<file path="config.mk">
export PLATFORM = asap7
export DESIGN_NAME = cla_pipe_addsub
export DESIGN_NICKNAME = d
export VERILOG_FILES = /design/src/rtl/cla_pipe_addsub.sv
export SDC_FILE = /design/constraint.sdc
export NUM_CORES = 1
export LEC_CHECK = 0
export ABC_AREA = 1
export BUFFER_PORTS_ARGS = -buffer_cell BUFx2_ASAP7_75t_R
export CAP_MARGIN = 5
export CORE_UTILIZATION = 52
export CORNER = BC
export CTS_CLUSTER_SIZE = 30
export DETAILED_ROUTE_END_ITERATION = 8
export HOLD_SLACK_MARGIN = 10.0
export PLACE_DENSITY = 0.79
export SLEW_MARGIN = 20
export SYNTH_ARGS = -nofsm -noshare
export SYNTH_HDL_FRONTEND = slang
export SYNTH_SLANG_ARGS = --single-unit
</file>
<file path="constraint.sdc">
# times in ps, capacitances in fF
create_clock -name clk -period 285 [get_ports clk]
set_clock_uncertainty 5 [all_clocks]
set_input_delay 42.75 -clock clk [delete_from_list [all_inputs] [get_ports clk]]
set_output_delay 42.75 -clock clk [all_outputs]
set_load 2 [all_outputs]
</file>
<file path="src/rtl/cla_pipe_addsub.sv">
// Carry-pipelined WIDTH-bit adder/subtractor built from 16-bit CLA segments, one segment per stage,
// with a valid/ready stream interface and carry/overflow/zero flags on the result.
module cla_pipe_addsub #(
    parameter int WIDTH = 32
) (
    input  logic             clk,
    input  logic             rst_n,
    input  logic             in_valid,
    output logic             in_ready,
    input  logic [WIDTH-1:0] in_a,
    input  logic [WIDTH-1:0] in_b,
    input  logic             in_cin,
    input  logic             in_sub,
    output logic             out_valid,
    input  logic             out_ready,
    output logic [WIDTH-1:0] out_sum,
    output logic             out_cout,
    output logic             out_ovf,
    output logic             out_zero
);
    localparam int NSEG = WIDTH / 16;

    logic             adv;
    logic [WIDTH-1:0] bEff;
    logic             cEff;

    // 16-bit CLA: four 4-bit lookahead groups joined by a lookahead carry unit. Returns {cout, sum}.
    function automatic logic [16:0] cla16(input logic [15:0] a, input logic [15:0] b, input logic cin);
        logic [15:0] g;
        logic [15:0] p;
        logic [15:0] c;
        logic [3:0]  gg;
        logic [3:0]  gp;
        logic [4:0]  gc;
        g = a & b;
        p = a ^ b;
        for (int j = 0; j < 4; j++) begin
            gg[j] = g[4*j+3] | (p[4*j+3] & g[4*j+2]) | (p[4*j+3] & p[4*j+2] & g[4*j+1])
                  | (p[4*j+3] & p[4*j+2] & p[4*j+1] & g[4*j]);
            gp[j] = &p[4*j +: 4];
        end
        gc[0] = cin;
        gc[1] = gg[0] | (gp[0] & cin);
        gc[2] = gg[1] | (gp[1] & gg[0]) | (gp[1] & gp[0] & cin);
        gc[3] = gg[2] | (gp[2] & gg[1]) | (gp[2] & gp[1] & gg[0]) | (gp[2] & gp[1] & gp[0] & cin);
        gc[4] = gg[3] | (gp[3] & gg[2]) | (gp[3] & gp[2] & gg[1]) | (gp[3] & gp[2] & gp[1] & gg[0])
              | (gp[3] & gp[2] & gp[1] & gp[0] & cin);
        for (int j = 0; j < 4; j++) begin
            c[4*j]   = gc[j];
            c[4*j+1] = g[4*j] | (p[4*j] & gc[j]);
            c[4*j+2] = g[4*j+1] | (p[4*j+1] & g[4*j]) | (p[4*j+1] & p[4*j] & gc[j]);
            c[4*j+3] = g[4*j+2] | (p[4*j+2] & g[4*j+1]) | (p[4*j+2] & p[4*j+1] & g[4*j])
                     | (p[4*j+2] & p[4*j+1] & p[4*j] & gc[j]);
        end
        return {gc[4], p ^ c};
    endfunction

    assign bEff = in_sub ? ~in_b : in_b;
    assign cEff = in_sub | in_cin;

    genvar s;
    generate
        for (s = 0; s < NSEG; s = s + 1) begin : g_stage
            localparam int SW = 16 * (s + 1);
            localparam int RW = WIDTH - 16 * s;

            logic [RW-1:0] remA;
            logic [RW-1:0] remB;
            logic          carryIn;
            logic          validIn;
            logic [16:0]   claRes;
            logic [SW-1:0] sumD;
            logic [SW-1:0] sumQ;
            logic          validQ;
            logic          carryQ;

            // Operands not yet consumed arrive from the skew registers; finished low segments ride along below.
            if (s == 0) begin : g_src
                assign remA    = in_a;
                assign remB    = bEff;
                assign carryIn = cEff;
                assign validIn = in_valid;
                assign sumD    = claRes[15:0];
            end else begin : g_src
                assign remA    = g_stage[s-1].g_skew.aQ;
                assign remB    = g_stage[s-1].g_skew.bQ;
                assign carryIn = g_stage[s-1].carryQ;
                assign validIn = g_stage[s-1].validQ;
                assign sumD    = {claRes[15:0], g_stage[s-1].sumQ};
            end

            assign claRes = cla16(remA[15:0], remB[15:0], carryIn);

            always_ff @(posedge clk or negedge rst_n) begin
                if (!rst_n) begin
                    validQ <= 1'b0;
                    carryQ <= 1'b0;
                    sumQ   <= '0;
                end else if (adv) begin
                    validQ <= validIn;
                    carryQ <= claRes[16];
                    sumQ   <= sumD;
                end
            end

            if (s < NSEG - 1) begin : g_skew
                logic [RW-17:0] aQ;
                logic [RW-17:0] bQ;

                always_ff @(posedge clk or negedge rst_n) begin
                    if (!rst_n) begin
                        aQ <= '0;
                        bQ <= '0;
                    end else if (adv) begin
                        aQ <= remA[RW-1:16];
                        bQ <= remB[RW-1:16];
                    end
                end
            end else begin : g_flags
                logic ovfQ;
                logic zeroQ;

                // Carry into the MSB is recovered from its sum bit: c15 = s15 ^ a15 ^ b15.
                always_ff @(posedge clk or negedge rst_n) begin
                    if (!rst_n) begin
                        ovfQ  <= 1'b0;
                        zeroQ <= 1'b0;
                    end else if (adv) begin
                        ovfQ  <= claRes[16] ^ claRes[15] ^ remA[15] ^ remB[15];
                        zeroQ <= ~|sumD;
                    end
                end
            end
        end
    endgenerate

    assign adv       = ~g_stage[NSEG-1].validQ | out_ready;
    assign in_ready  = adv;
    assign out_valid = g_stage[NSEG-1].validQ;
    assign out_sum   = g_stage[NSEG-1].sumQ;
    assign out_cout  = g_stage[NSEG-1].carryQ;
    assign out_ovf   = g_stage[NSEG-1].g_flags.ovfQ;
    assign out_zero  = g_stage[NSEG-1].g_flags.zeroQ;

endmodule
</file>
==> results of run 1 <==
-- synthesized netlist by cell type --
master       number
INVx1            84
OR2x2             5
BUFx3             1
OAI21x1          17
AND3x1            7
BUFx6f            1
OA21x2           12
XNOR2x2          11
NAND2x1          41
OA22x2            2
OA211x2           1
BUFx12f           1
XOR2x2           48
INVx2             2
NAND2x2           1
XOR2x1            4
AND2x4            1
AND5x1            4
XNOR2x1           2
BUFx2            20
AND4x1            1
NOR2x2            3
MAJx2             4
FAx1             11
TIEHIx1           1
OAI22x1           1
NOR2x1          105
AND2x2           17
AO21x2            1
AO21x1           84
AO22x1            1
AOI21x1          23
DFFASRHQNx1      86
NAND3x1           2
-- worst min-delay path, stage by stage --
cell,delay [ps]
BUFx2,11
BUFx2,13
AO21x1,15
-- repair_timing --
item | 4_1_cts | 5_1_grt
hold buffers | 23 | 10
setup buffers | 1 | 0
gates resized for setup | 1 | 0
endpoints found under the setup margin | 1 | 1
pin swaps | 4 | 1
hold endpoints to repair | 43 | 13
-- cell type report --
| class | count | area (sq um) | area share (%) |
|---|---|---|---|
| tap | 92 | 2.68 | 2.50 |
| timing repair buffer | 232 | 18.4 | 17.2 |
| multi-input combinational | 409 | 44.3 | 41.3 |
| clock inverter | 4 | 0.335 | 0.312 |
| sequential | 86 | 32.6 | 30.4 |
| tie | 86 | 3.76 | 3.50 |
| inverter | 86 | 3.81 | 3.54 |
| clock buffer | 12 | 1.46 | 1.36 |
-- registers in the layout (all words and copies together), names as in the netlist --
register,count
g_stage.carryQ,1
g_stage.sumQ,16
g_stage.validQ,1
g_stage.g_skew.bQ,16
out_ovf,1
out_valid,1
out_zero,1
g_stage.g_skew.aQ,16
out_cout,1
out_sum,32
-- cell families (layout without fill, tap and decap cells) --
group	Yosys count	in the layout	synth area share [%]
buffers and inverters	109	334	6.95
adders and majority gates	15	15	3.35
xor gates and xnor gates	65	65	12.7
other	1	86	0.0529
AOI/OAI and AO/OA	142	142	17.0
and+or+nand+nor	187	187	20.5
DFF	86	86	39.5
-- per-stage QoR --
stage / hold slack [ps] / instances
floorplan: 20.8 / 690
global placement: 33.2 / 957
detailed placement: 34.0 / 957
CTS: 10.0 / 997
global route: 10.0 / 1007
finish: 13.3 / 1007
-- power breakdown --
group / internal [mW] / switching [mW] / total, mW
registers: 0.588 / 0.106 / 0.694
logic: 0.528 / 0.481 / 1.01
clock network: 0.135 / 0.160 / 0.295
-- worst max-delay path by stage --
stage / startpoint / to / slack (ps) / cells after the start
6_report: g_stage[0].g_skew.bQ[7]$_DFFE_PN0P_ / out_zero$_DFFE_PN0P_ / -41 / 18
5_1_grt: g_stage[0].g_skew.bQ[7]$_DFFE_PN0P_ / out_zero$_DFFE_PN0P_ / -55 / 18
4_1_cts: g_stage[0].g_skew.aQ[7]$_DFFE_PN0P_ / out_zero$_DFFE_PN0P_ / -42 / 18
3_5_place_dp: g_stage[0].g_skew.aQ[7]$_DFFE_PN0P_ / out_zero$_DFFE_PN0P_ / -46 / 18
3_3_place_gp: g_stage[0].g_skew.aQ[7]$_DFFE_PN0P_ / out_zero$_DFFE_PN0P_ / -36 / 18
2_1_floorplan: g_stage[0].g_skew.bQ[6]$_DFFE_PN0P_ / out_zero$_DFFE_PN0P_ / -38 / 18
-- per-layer routing --
metal	wire (microns)	up-vias	share of wire (%)
M1	-	2374	-
M2	550	3193	35
M3	785	306	50
M4	156	69	10
M5	70	0	4.5
M6	0	0	0
M7	0	-	0
==> qor.json, run 1 <==
{
  "critical_path.reg2reg.startpoint": {"value": "g_stage[0].g_skew.bQ[7]$_DFFE_PN0P_"},
  "post_drt_wl_per_cell": {"value": 1.55, "unit": "microns"},
  "via_count": {"value": 5942},
  "max_slew.worst_pin.slew": {"value": 141, "unit": "ps"},
  "worstHoldPathType": {"value": "in -> reg"},
  "finalCoreUtilization": {"value": 69.0, "unit": "%"},
  "gr-max-usage-layer": {"value": "M2"},
  "grt_max_degree": {"value": 79},
  "most_common_cell_after_layout_fill_and_taps_aside": {"value": "BUFx2"},
  "timing.hold.worst_endpoint": {"value": "g_stage[0].g_skew.aQ[0]$_DFFE_PN0P_"},
  "numPortBuffers": {"value": 106},
  "critPathLaunchType": {"value": "register"},
  "rsz_0062_raised_after_global_routing": {"value": "true"},
  "final.fill_count": {"value": 830},
  "period_share": {"value": 114, "unit": "%"},
  "synth_area": {"value": 82.6, "unit": "sq um"},
  "drt_wl_total": {"value": 1560, "unit": "microns"},
  "stdcell_area": {"value": 107, "unit": "sq um"},
  "width_of_the_chip": {"value": 14.6, "unit": "microns"},
  "vdd_ir_drop_max": {"value": 0.00448, "unit": "V"},
  "power.density": {"value": 18600, "unit": "nW/um^2"},
  "area_growth_syn_to_layout": {"value": 30.0, "unit": "%"},
  "cts.root.buffer_cell": {"value": "BUFx4"},
  "timing_limited_maximum_frequency": {"value": 3060, "unit": "MHz"},
  "cts_htree_levels": {"value": 3},
  "grt_first_pass_wirelength": {"value": 2590, "unit": "microns"},
  "preCtsSetupSlack": {"value": -45.9, "unit": "ps"},
  "worst-endpoint-arrival": {"value": 357, "unit": "ps"},
  "diodes": {"value": 0},
  "path_max_fanout": {"value": 3},
  "final_antenna_net_count": {"value": 0},
  "grtUsagem2": {"value": 19.8, "unit": "%"},
  "grt_pass1_vias": {"value": 5915},
  "fp.dieH": {"value": 14.6, "unit": "microns"},
  "finalCriticalPeriod": {"value": 326, "unit": "ps"},
  "floorplan.initialDensity": {"value": 53.1, "unit": "%"},
  "status": {"value": "complete, but fails checks"},
  "die_area": {"value": 213, "unit": "sq um"},
  "setup-tns-final": {"value": -41.3, "unit": "ps"},
  "num-nets-final": {"value": 991},
  "critical_path.max_stage_delay": {"value": 49, "unit": "ps"},
  "layout.cells.most_common_list": {"value": "BUFx2, NOR2x1, BUFx3"},
  "violations_in_the_final_reports": {"value": "setup timing"},
  "crit_type": {"value": "reg -> reg"},
  "timing.slew.headroom": {"value": 55.9, "unit": "%"},
  "synth.ff_latch_count": {"value": 86},
  "core": {"value": 156, "unit": "sq um"},
  "crit_buf_inv": {"value": 2},
  "vias_per_cell": {"value": 5.90},
  "cp_top_family": {"value": "simple AND/OR/NAND/NOR gates"},
  "num_rows": {"value": 46},
  "drive_above_1_share": {"value": 39.1, "unit": "%"},
  "slew_viol_final": {"value": 0},
  "reg2reg_to": {"value": "out_zero$_DFFE_PN0P_"},
  "netlist_top_cells_area": {"value": "DFFASRHQNx1, NOR2x1, XOR2x2"},
  "global_route.overflow_total": {"value": 0},
  "finalPower": {"value": 2.00, "unit": "mW"},
  "timing_hold_violations_final": {"value": 0},
  "m4_usage_grt": {"value": 3.31, "unit": "%"},
  "critPathCaptureType": {"value": "register"},
  "crit_path_top_delay_cell": {"value": "DFFASRHQNx1"},
  "drt_drc_violations_left": {"value": 0},
  "netlist.area_leader.share": {"value": 39.5, "unit": "%"},
  "ios": {"value": 107},
  "reg2reg_depth": {"value": 18},
  "post_dp_cell_area": {"value": 103, "unit": "sq um"},
  "cts_tree": {"value": "built"},
  "post_synth.cell_area_avg": {"value": 0.137, "unit": "sq um"},
  "timing.critical_path.cells": {"value": "AND2x2 -> NOR2x2 -> NAND2x1 -> INVx1 -> AND2x2 -> INVx2 -> OAI21x1 -> AO21x1 -> AOI21x1 -> FAx1 -> NOR2x1 -> AND5x1 -> NAND2x1 -> NOR2x1 -> NAND3x1 -> AOI21x1 -> NAND2x1 -> OAI21x1"},
  "synth.distinct_cells": {"value": 34},
  "holdPathStages": {"value": 3},
  "clock_sink_count": {"value": 86},
  "yosysSeqAreaShare": {"value": 39.5, "unit": "%"},
  "grt_use_m3": {"value": 19.5, "unit": "%"},
  "clock_latency": {"value": 50, "unit": "ps"},
  "dr.pass1.iters": {"value": 3},
  "static-leakage-power": {"value": 56.7, "unit": "nW"},
  "worstPathRequired": {"value": 316, "unit": "ps"},
  "hold_path.startpoint": {"value": "in_a[16]"},
  "worst_path_most_repeated_cell": {"value": "NAND2x1"},
  "synth_warnings": {"value": 1},
  "post_synth_inst_count": {"value": 605},
  "place_hpwl": {"value": 1280, "unit": "microns"},
  "drtIter0Drc": {"value": 168},
  "clockBufferDepth": {"value": 2},
  "cts_made_buffers": {"value": 9},
  "worst_setup_hold_path_clk_slew": {"value": 19, "unit": "ps"},
  "regToRegSetupSlack": {"value": -41, "unit": "ps"},
  "timing.final.setup_violations": {"value": 1},
  "setup_ws": {"value": -41.3, "unit": "ps"},
  "cap_violations": {"value": 0},
  "synth_area_leader_cell": {"value": "DFFASRHQNx1"},
  "grt_usage": {"value": 9.35, "unit": "%"},
  "gp_congestion": {"value": 0.554}
}
Power figures use the tool's default switching activity.
==> run 2, diff against run 1 <==
Settings changed: CORE_ASPECT_RATIO from default to 0.9, CORE_UTILIZATION 52 to 23, PLACE_DENSITY 0.79 to 0.43.
==> run 2 against run 1 <==
The flow still finishes with violations (setup timing); sequential cell count is the same; final cell count grew 5.4%; clock power grew 6.8%; cell area grew 2.4%; critical path type unchanged; largest cell class unchanged.
==> qor.json, run 2 (synthesis gave the netlist of run 1 again) <==
{
  "numPortBuffers": {"value": 106, "change": "unchanged"},
  "max_slew.worst_pin.slew": {"value": 105, "unit": "ps", "change": "-36.5 ps"},
  "final_antenna_net_count": {"value": 0, "change": "unchanged"},
  "grt_first_pass_wirelength": {"value": 2920, "unit": "microns", "change": "+13%"},
  "post_dp_cell_area": {"value": 105, "unit": "sq um", "change": "+2.0%"},
  "final.fill_count": {"value": 1802, "change": "+120%"},
  "clock_power_share": {"value": 15.3, "unit": "%", "change": "+0.5 points"},
  "critPathLaunchType": {"value": "register"},
  "sw_share": {"value": 37.0, "unit": "%", "change": "-0.38 points"},
  "width_of_the_chip": {"value": 22.0, "unit": "microns", "change": "+50%"},
  "global_route.overflow_total": {"value": 0, "change": "unchanged"},
  "ios": {"value": 107, "change": "unchanged"},
  "largest_register_ffs": {"value": 32, "change": "unchanged"},
  "critPathCaptureType": {"value": "register"},
  "multi_input_comb_area": {"value": 44.4, "unit": "sq um", "change": "+0.13%"},
  "vias_per_cell": {"value": 5.55, "change": "-6.0%"},
  "period_share": {"value": 115, "unit": "%", "change": "about the same"},
  "num_rows": {"value": 66, "change": "+43%"},
  "via_count": {"value": 5884, "change": "-0.98%"},
  "timing_limited_maximum_frequency": {"value": 3060, "unit": "MHz", "change": "about the same"},
  "dr.pass1.iters": {"value": 4, "change": "+1"},
  "worstPathRequired": {"value": 316, "unit": "ps", "change": "about the same"},
  "clockBufferDepth": {"value": 2, "change": "unchanged"},
  "crit_path_top_delay_cell": {"value": "DFFASRHQNx1"},
  "violations_in_the_final_reports": {"value": "setup timing"},
  "worst_setup_hold_path_clk_slew": {"value": 21, "unit": "ps", "change": "+2 ps"},
  "grt_usage": {"value": 5.37, "unit": "%", "change": "-4.0 points"},
  "wl_m2": {"value": 840, "unit": "microns", "change": "+53%"},
  "layout.cells.most_common_list": {"value": "BUFx2, NOR2x1, BUFx3"},
  "fin_cells": {"value": 1061, "change": "+5.4%"},
  "finalCriticalPeriod": {"value": 327, "unit": "ps", "change": "+0.289 ps"},
  "post-place-cells": {"value": 1006, "change": "+5.1%"},
  "core": {"value": 355, "unit": "sq um", "change": "+130%"},
  "crit_type": {"value": "reg -> reg"},
  "seq_power_share": {"value": 33.5, "unit": "%", "change": "-1.2 points"},
  "cts_tree": {"value": "built"},
  "critical_path.max_stage_delay": {"value": 47, "unit": "ps", "change": "-2 ps"},
  "cellInternalPower": {"value": 1.29, "unit": "mW", "change": "+3.5%"},
  "path_max_fanout": {"value": 2, "change": "-1"},
  "cts_made_buffers": {"value": 9, "change": "unchanged"},
  "power.density": {"value": 18700, "unit": "nW/um^2", "change": "+0.40%"},
  "static-leakage-power": {"value": 57.9, "unit": "nW", "change": "+2.0%"},
  "place_hpwl": {"value": 1500, "unit": "microns", "change": "+17%"},
  "most_common_cell_after_layout_fill_and_taps_aside": {"value": "BUFx2"},
  "fp.dieH": {"value": 20.0, "unit": "microns", "change": "+37%"},
  "post_drt_wl_per_cell": {"value": 1.76, "unit": "microns", "change": "+13%"},
  "vdd_ir_drop_max": {"value": 0.00353, "unit": "V", "change": "-21%"},
  "cts_htree_levels": {"value": 3, "change": "unchanged"},
  "p_comb_share": {"value": 51.1, "unit": "%", "change": "+0.6 points"},
  "setup_ws": {"value": -41.6, "unit": "ps", "change": "-0.289 ps"},
  "status": {"value": "complete, but fails checks"},
  "setup-tns-final": {"value": -41.6, "unit": "ps", "change": "-0.289 ps"},
  "clock_latency": {"value": 50, "unit": "ps", "change": "about the same"},
  "timing.final.setup_violations": {"value": 1, "change": "unchanged"},
  "drt_drc_violations_left": {"value": 0, "change": "unchanged"},
  "switching_power_of_the_nets": {"value": 760, "unit": "uW", "change": "+1.8%"},
  "num-nets-final": {"value": 1005, "change": "+1.4%"},
  "die_area": {"value": 439, "unit": "sq um", "change": "+110%"},
  "amount_of_wire_on_m4_after_detailed_routing": {"value": 110, "unit": "microns", "change": "-29%"},
  "grt_max_degree": {"value": 48, "change": "-39%"},
  "grt_pass1_vias": {"value": 5796, "change": "-2.0%"},
  "drive_above_1_share": {"value": 40.2, "unit": "%", "change": "+1.0 points"},
  "m3_wirelength": {"value": 837, "unit": "microns", "change": "+6.6%"},
  "clock_sink_count": {"value": 86, "change": "unchanged"},
  "slew_viol_final": {"value": 0, "change": "unchanged"},
  "timing_hold_violations_final": {"value": 0, "change": "unchanged"},
  "cap_violations": {"value": 0, "change": "unchanged"},
  "rsz_0062_raised_after_global_routing": {"value": "true"},
  "timing.critical_path.cells": {"value": "XOR2x2 -> AND3x1 -> AND2x2 -> INVx2 -> OAI21x1 -> AO21x1 -> AOI21x1 -> FAx1 -> BUFx3 -> NOR2x1 -> AND5x1 -> NAND2x1 -> NOR2x1 -> NAND3x1 -> AOI21x1 -> NAND2x1 -> OAI21x1"},
  "worst-endpoint-arrival": {"value": 358, "unit": "ps", "change": "about the same"},
  "sequential_cell_area": {"value": 32.6, "unit": "sq um", "change": "unchanged"},
  "gp_congestion": {"value": 0.530, "change": "-4.3%"},
  "floorplan.initialDensity": {"value": 23.3, "unit": "%", "change": "-30 points"},
  "area_growth_syn_to_layout": {"value": 33.2, "unit": "%"},
  "timing.slew.headroom": {"value": 67.3, "unit": "%", "change": "+11 points"},
  "drt_wl_total": {"value": 1870, "unit": "microns", "change": "+19%"},
  "diodes": {"value": 0, "change": "unchanged"},
  "worstHoldPathType": {"value": "in -> reg"},
  "cts.root.buffer_cell": {"value": "BUFx4"},
  "drtIter0Drc": {"value": 78, "change": "-54%"},
  "hold_slack": {"value": 15.5, "unit": "ps", "change": "+2.20 ps"},
  "stdcell_area": {"value": 110, "unit": "sq um", "change": "+2.4%"}
}
==> run 2: repair_timing <==
action                                  CTS  global route
hold buffers                             35             2
endpoints found under the setup margin    1             1
hold endpoints to repair                 38             2
pin swaps                                 5             1
gates cloned                              0             0
gates resized for setup                   1             1
setup buffers                             2             0
==> run 2: final timing paths <==
kind | start | end | slack (ps) | cells past startpoint
max | g_stage[0].g_skew.aQ[5]$_DFFE_PN0P_ | out_zero$_DFFE_PN0P_ | -42 | 17
max reg2reg | g_stage[0].g_skew.aQ[5]$_DFFE_PN0P_ | out_zero$_DFFE_PN0P_ | -42 | 17
min reg2reg | g_stage[0].validQ$_DFFE_PN0P_ | out_valid$_DFFE_PN0P_ | 35 | 1
max in group asynchronous | rst_n | out_sum[0]$_DFFE_PN0P_ | 195 | 4
min in group asynchronous | rst_n | out_sum[16]$_DFFE_PN0P_ | 20 | 3
min | in_b[21] | g_stage[0].g_skew.bQ[5]$_DFFE_PN0P_ | 16 | 3
==> run 2: metal layers <==
metal,track usage [%],vias up,share of wire [%]
M6,0,0,0
M1,-,2402,-
M3,9.91,180,45
M4,2.17,79,5.9
M7,0,-,0
M5,1.70,0,4.2
M2,12.6,3223,45
==> run 2: area by class of cell <==
class                           count  share of cell area, %
Clock buffer                       14                   1.59
Clock inverter                      2                  0.133
Inverter                           86                   3.46
Multi-Input combinational cell    409                   40.3
Sequential cell                    86                   29.6
Tap cell                          132                   3.50
Tie cell                           86                   3.42
Timing Repair Buffer              246                   17.9
==> run 2: per-stage QoR <==
step	setup WS [ps]	utilization [%]	total power, mW
finish	-41.6	31.0	2.05
global route	-50.8	31.0	2.15
CTS	-39.9	30.9	2.08
detailed placement	-40.9	29.6	1.75
global placement	-34.6	29.6	1.75
floorplan	-37.7	-	1.40
==> run 2: critical path: cells and delay by family, from the launching register on <==
kind / cells / cell delay [ps]
XOR/XNOR: 1 / 29
flip-flops: 1 / 47
buffers and inverters: 2 / 24
adder cells (fa/ha/maj): 1 / 36
AO/OA/AOI/OAI: 5 / 59
AND/OR/NAND/NOR: 8 / 110
==> run 2: power by group through the flow <==
stage | Clock, mW | Sequential, mW | Combinational [mW]
5_1_grt | 0.339 | 0.700 | 1.11
2_1_floorplan | 0 | 0.696 | 0.703
4_1_cts | 0.327 | 0.692 | 1.06
3_3_place_gp | 0 | 0.704 | 1.04
6_report | 0.315 | 0.689 | 1.05
3_5_place_dp | 0 | 0.704 | 1.04
==> run 3, diff against run 2 <==
Settings changed: SETUP_SLACK_MARGIN from default to 40.0.
==> run 3 against run 2 <==
The run still ends with setup timing unresolved; hold slack worse by 1.6 ps; combinational power hardly changed; setup slack better by 0.79 ps; core utilization hardly changed; global-route usage is 0.11 points lower; sequential power hardly changed; cell area is 0.11% lower; largest cell class unchanged; sequential cell count stayed put; maximum frequency is 0.24% higher; critical path depth is 2 higher; first-iteration DRC count is 6.4% lower; critical endpoint unchanged.
==> qor.json, run 3 (synthesis gave the netlist of run 1 again) <==
{
  "grt_usage": {"value": 5.26, "unit": "%", "change": "-0.11 points"},
  "area_growth_syn_to_layout": {"value": 33.0, "unit": "%"},
  "worstPathRequired": {"value": 317, "unit": "ps", "change": "about the same"},
  "cap_violations": {"value": 0, "change": "unchanged"},
  "rsz_0062_raised_after_global_routing": {"value": "true"},
  "holdPathStages": {"value": 3, "change": "unchanged"},
  "grt_pass1_vias": {"value": 5667, "change": "-2.2%"},
  "drive_above_1_share": {"value": 40.0, "unit": "%", "change": "-0.11 points"},
  "drt_drc_violations_left": {"value": 0, "change": "unchanged"},
  "cts_tree": {"value": "built"},
  "place_hpwl": {"value": 1470, "unit": "microns", "change": "-2.1%"},
  "core": {"value": 355, "unit": "sq um", "change": "unchanged"},
  "post-place-cells": {"value": 1001, "change": "-0.50%"},
  "worst-path-stages": {"value": 19, "change": "+2"},
  "power.density": {"value": 18600, "unit": "nW/um^2", "change": "-0.36%"},
  "vias_per_cell": {"value": 5.51, "change": "-0.60%"},
  "clockBufferDepth": {"value": 2, "change": "unchanged"},
  "critPathLaunchType": {"value": "register"},
  "clock_latency": {"value": 50, "unit": "ps", "change": "about the same"},
  "timing.critical_path.cells": {"value": "AND2x2 -> NOR2x1 -> NAND2x1 -> INVx1 -> AND2x2 -> INVx2 -> OAI21x1 -> AO21x2 -> AOI21x1 -> FAx1 -> BUFx3 -> NOR2x1 -> AND5x1 -> NAND2x1 -> NOR2x1 -> NAND3x1 -> AOI21x1 -> NAND2x1 -> OAI21x1"},
  "dr.pass1.iters": {"value": 2, "change": "-2"},
  "width_of_the_chip": {"value": 22.0, "unit": "microns", "change": "unchanged"},
  "diodes": {"value": 0, "change": "unchanged"},
  "clock_sink_count": {"value": 86, "change": "unchanged"},
  "worst_setup_hold_path_clk_slew": {"value": 20, "unit": "ps", "change": "about the same"},
  "numPortBuffers": {"value": 106, "change": "unchanged"},
  "crit_type": {"value": "reg -> reg"},
  "most_common_cell_after_layout_fill_and_taps_aside": {"value": "BUFx2"},
  "critical_path.max_stage_delay": {"value": 49, "unit": "ps", "change": "+2 ps"},
  "slew_viol_final": {"value": 0, "change": "unchanged"},
  "fin_cells": {"value": 1056, "change": "-0.47%"},
  "critPathCaptureType": {"value": "register"},
  "layout.cells.most_common_list": {"value": "BUFx2, NOR2x1, BUFx3"},
  "finalCoreUtilization": {"value": 31.0, "unit": "%", "change": "-0.033 points"},
  "num_rows": {"value": 66, "change": "unchanged"},
  "cp_top_family": {"value": "simple AND/OR/NAND/NOR gates"},
  "largest_register_ffs": {"value": 32, "change": "unchanged"},
  "setup_ws": {"value": -40.8, "unit": "ps", "change": "+0.787 ps"},
  "period_share": {"value": 114, "unit": "%", "change": "-0.28 points"},
  "static-leakage-power": {"value": 57.9, "unit": "nW", "change": "about the same"},
  "post_drt_wl_per_cell": {"value": 1.73, "unit": "microns", "change": "-1.7%"},
  "crit_path_top_delay_cell": {"value": "DFFASRHQNx1"},
  "cts_htree_levels": {"value": 3, "change": "unchanged"},
  "ios": {"value": 107, "change": "unchanged"},
  "num-nets-final": {"value": 1000, "change": "-0.50%"},
  "gp_congestion": {"value": 0.527, "change": "-0.55%"},
  "fp.dieH": {"value": 20.0, "unit": "microns", "change": "unchanged"},
  "violations_in_the_final_reports": {"value": "setup timing"},
  "final_antenna_net_count": {"value": 0, "change": "unchanged"},
  "grt_max_degree": {"value": 68, "change": "+42%"},
  "timing_hold_violations_final": {"value": 0, "change": "unchanged"},
  "global_route.overflow_total": {"value": 0, "change": "unchanged"},
  "die_area": {"value": 439, "unit": "sq um", "change": "unchanged"},
  "floorplan.initialDensity": {"value": 23.3, "unit": "%", "change": "unchanged"},
  "timing.final.setup_violations": {"value": 1, "change": "unchanged"},
  "path_max_fanout": {"value": 3, "change": "+1"},
  "timing_limited_maximum_frequency": {"value": 3070, "unit": "MHz", "change": "+0.24%"},
  "cts_made_buffers": {"value": 9, "change": "unchanged"},
  "grt_first_pass_wirelength": {"value": 2900, "unit": "microns", "change": "-0.89%"},
  "cts.root.buffer_cell": {"value": "BUFx4"},
  "vdd_ir_drop_max": {"value": 0.00436, "unit": "V", "change": "+23%"},
  "max_slew.worst_pin.slew": {"value": 112, "unit": "ps", "change": "+7.67 ps"},
  "status": {"value": "complete, but fails checks"},
  "timing.slew.headroom": {"value": 64.9, "unit": "%", "change": "-2.4 points"},
  "drt_wl_total": {"value": 1830, "unit": "microns", "change": "-2.1%"},
  "worstHoldPathType": {"value": "in -> reg"},
  "drtIter0Drc": {"value": 73, "change": "-6.4%"},
  "worst-endpoint-arrival": {"value": 357, "unit": "ps", "change": "about the same"},
  "finalCriticalPeriod": {"value": 326, "unit": "ps", "change": "-0.787 ps"},
  "via_count": {"value": 5821, "change": "-1.1%"},
  "reg2reg_depth": {"value": 19, "change": "+2"},
  "crit_buf_inv": {"value": 3, "change": "+1"}
}
## run 3: changes by cell type in the layout (fill, tap and decap cells not counted), sizes merged
cell / previous run / this run
BUF: 260 / 255
## run 3: worst paths after layout
kind	slack (ps)	from	end
min reg2reg	34	g_stage[0].validQ$_DFFE_PN0P_	out_valid$_DFFE_PN0P_
max in group asynchronous	227	rst_n	g_stage[0].sumQ[0]$_DFFE_PN0P_
max reg2reg	-41	g_stage[0].g_skew.aQ[6]$_DFFE_PN0P_	out_zero$_DFFE_PN0P_
min in group asynchronous	17	rst_n	g_stage[0].g_skew.bQ[3]$_DFFE_PN0P_
max	-41	g_stage[0].g_skew.aQ[6]$_DFFE_PN0P_	out_zero$_DFFE_PN0P_
min	14	in_a[16]	g_stage[0].g_skew.aQ[0]$_DFFE_PN0P_
## run 3: through the flow
stage | hold slack, ps | TNS, ps | setup WS [ps] | cell area, sq um | total power [mW]
finish | 13.9 | -40.8 | -40.8 | 110 | 2.05
global route | 10.4 | -54.8 | -54.8 | 110 | 2.14
CTS | 10.6 | -43.3 | -43.3 | 109 | 2.07
detailed placement | 34.2 | -96.8 | -44.8 | 105 | 1.74
global placement | 34.0 | -84.0 | -34.8 | 105 | 1.74
floorplan | 20.8 | -37.7 | -37.7 | 86.5 | 1.40
## run 3: report_power, final
part	total [mW]	internal (mW)	switching [mW]
Combinational	1.04	0.551	0.492
Clock	0.311	0.154	0.157
Sequential	0.691	0.588	0.103
## run 3: layout make-up
type / instances / area [sq um]
inverter: 86 / 3.83
fill: 1814 / 245
tie: 86 / 3.76
timing repair buffer: 241 / 19.6
multi-input combinational: 409 / 44.3
clock inverter: 2 / 0.146
tap: 132 / 3.85
clock buffer: 14 / 1.75
sequential: 86 / 32.6
## run 3: routing by layer
layer / global-route usage (%) / wire (microns) / share of wire (%) / up-vias
M1: - / - / - / 2393
M2: 13.0 / 853 / 47 / 3193
M3: 9.24 / 795 / 44 / 165
M4: 1.78 / 97 / 5.3 / 70
M5: 1.86 / 80 / 4.4 / 0
M6: 0 / 0 / 0 / 0
M7: 0 / 0 / 0 / -
## run 3: worst min-delay path: cells and delay by family
kind            cells  cell delay, ps
buf+inv             2              23
compound gates      1              15
## run 3: what timing repair did
action	CTS	global route
endpoints found under the setup margin	6	7
pin swaps	15	10
hold buffers	34	1
hold endpoints to repair	36	1
gates resized for setup	6	5
setup buffers	3	1
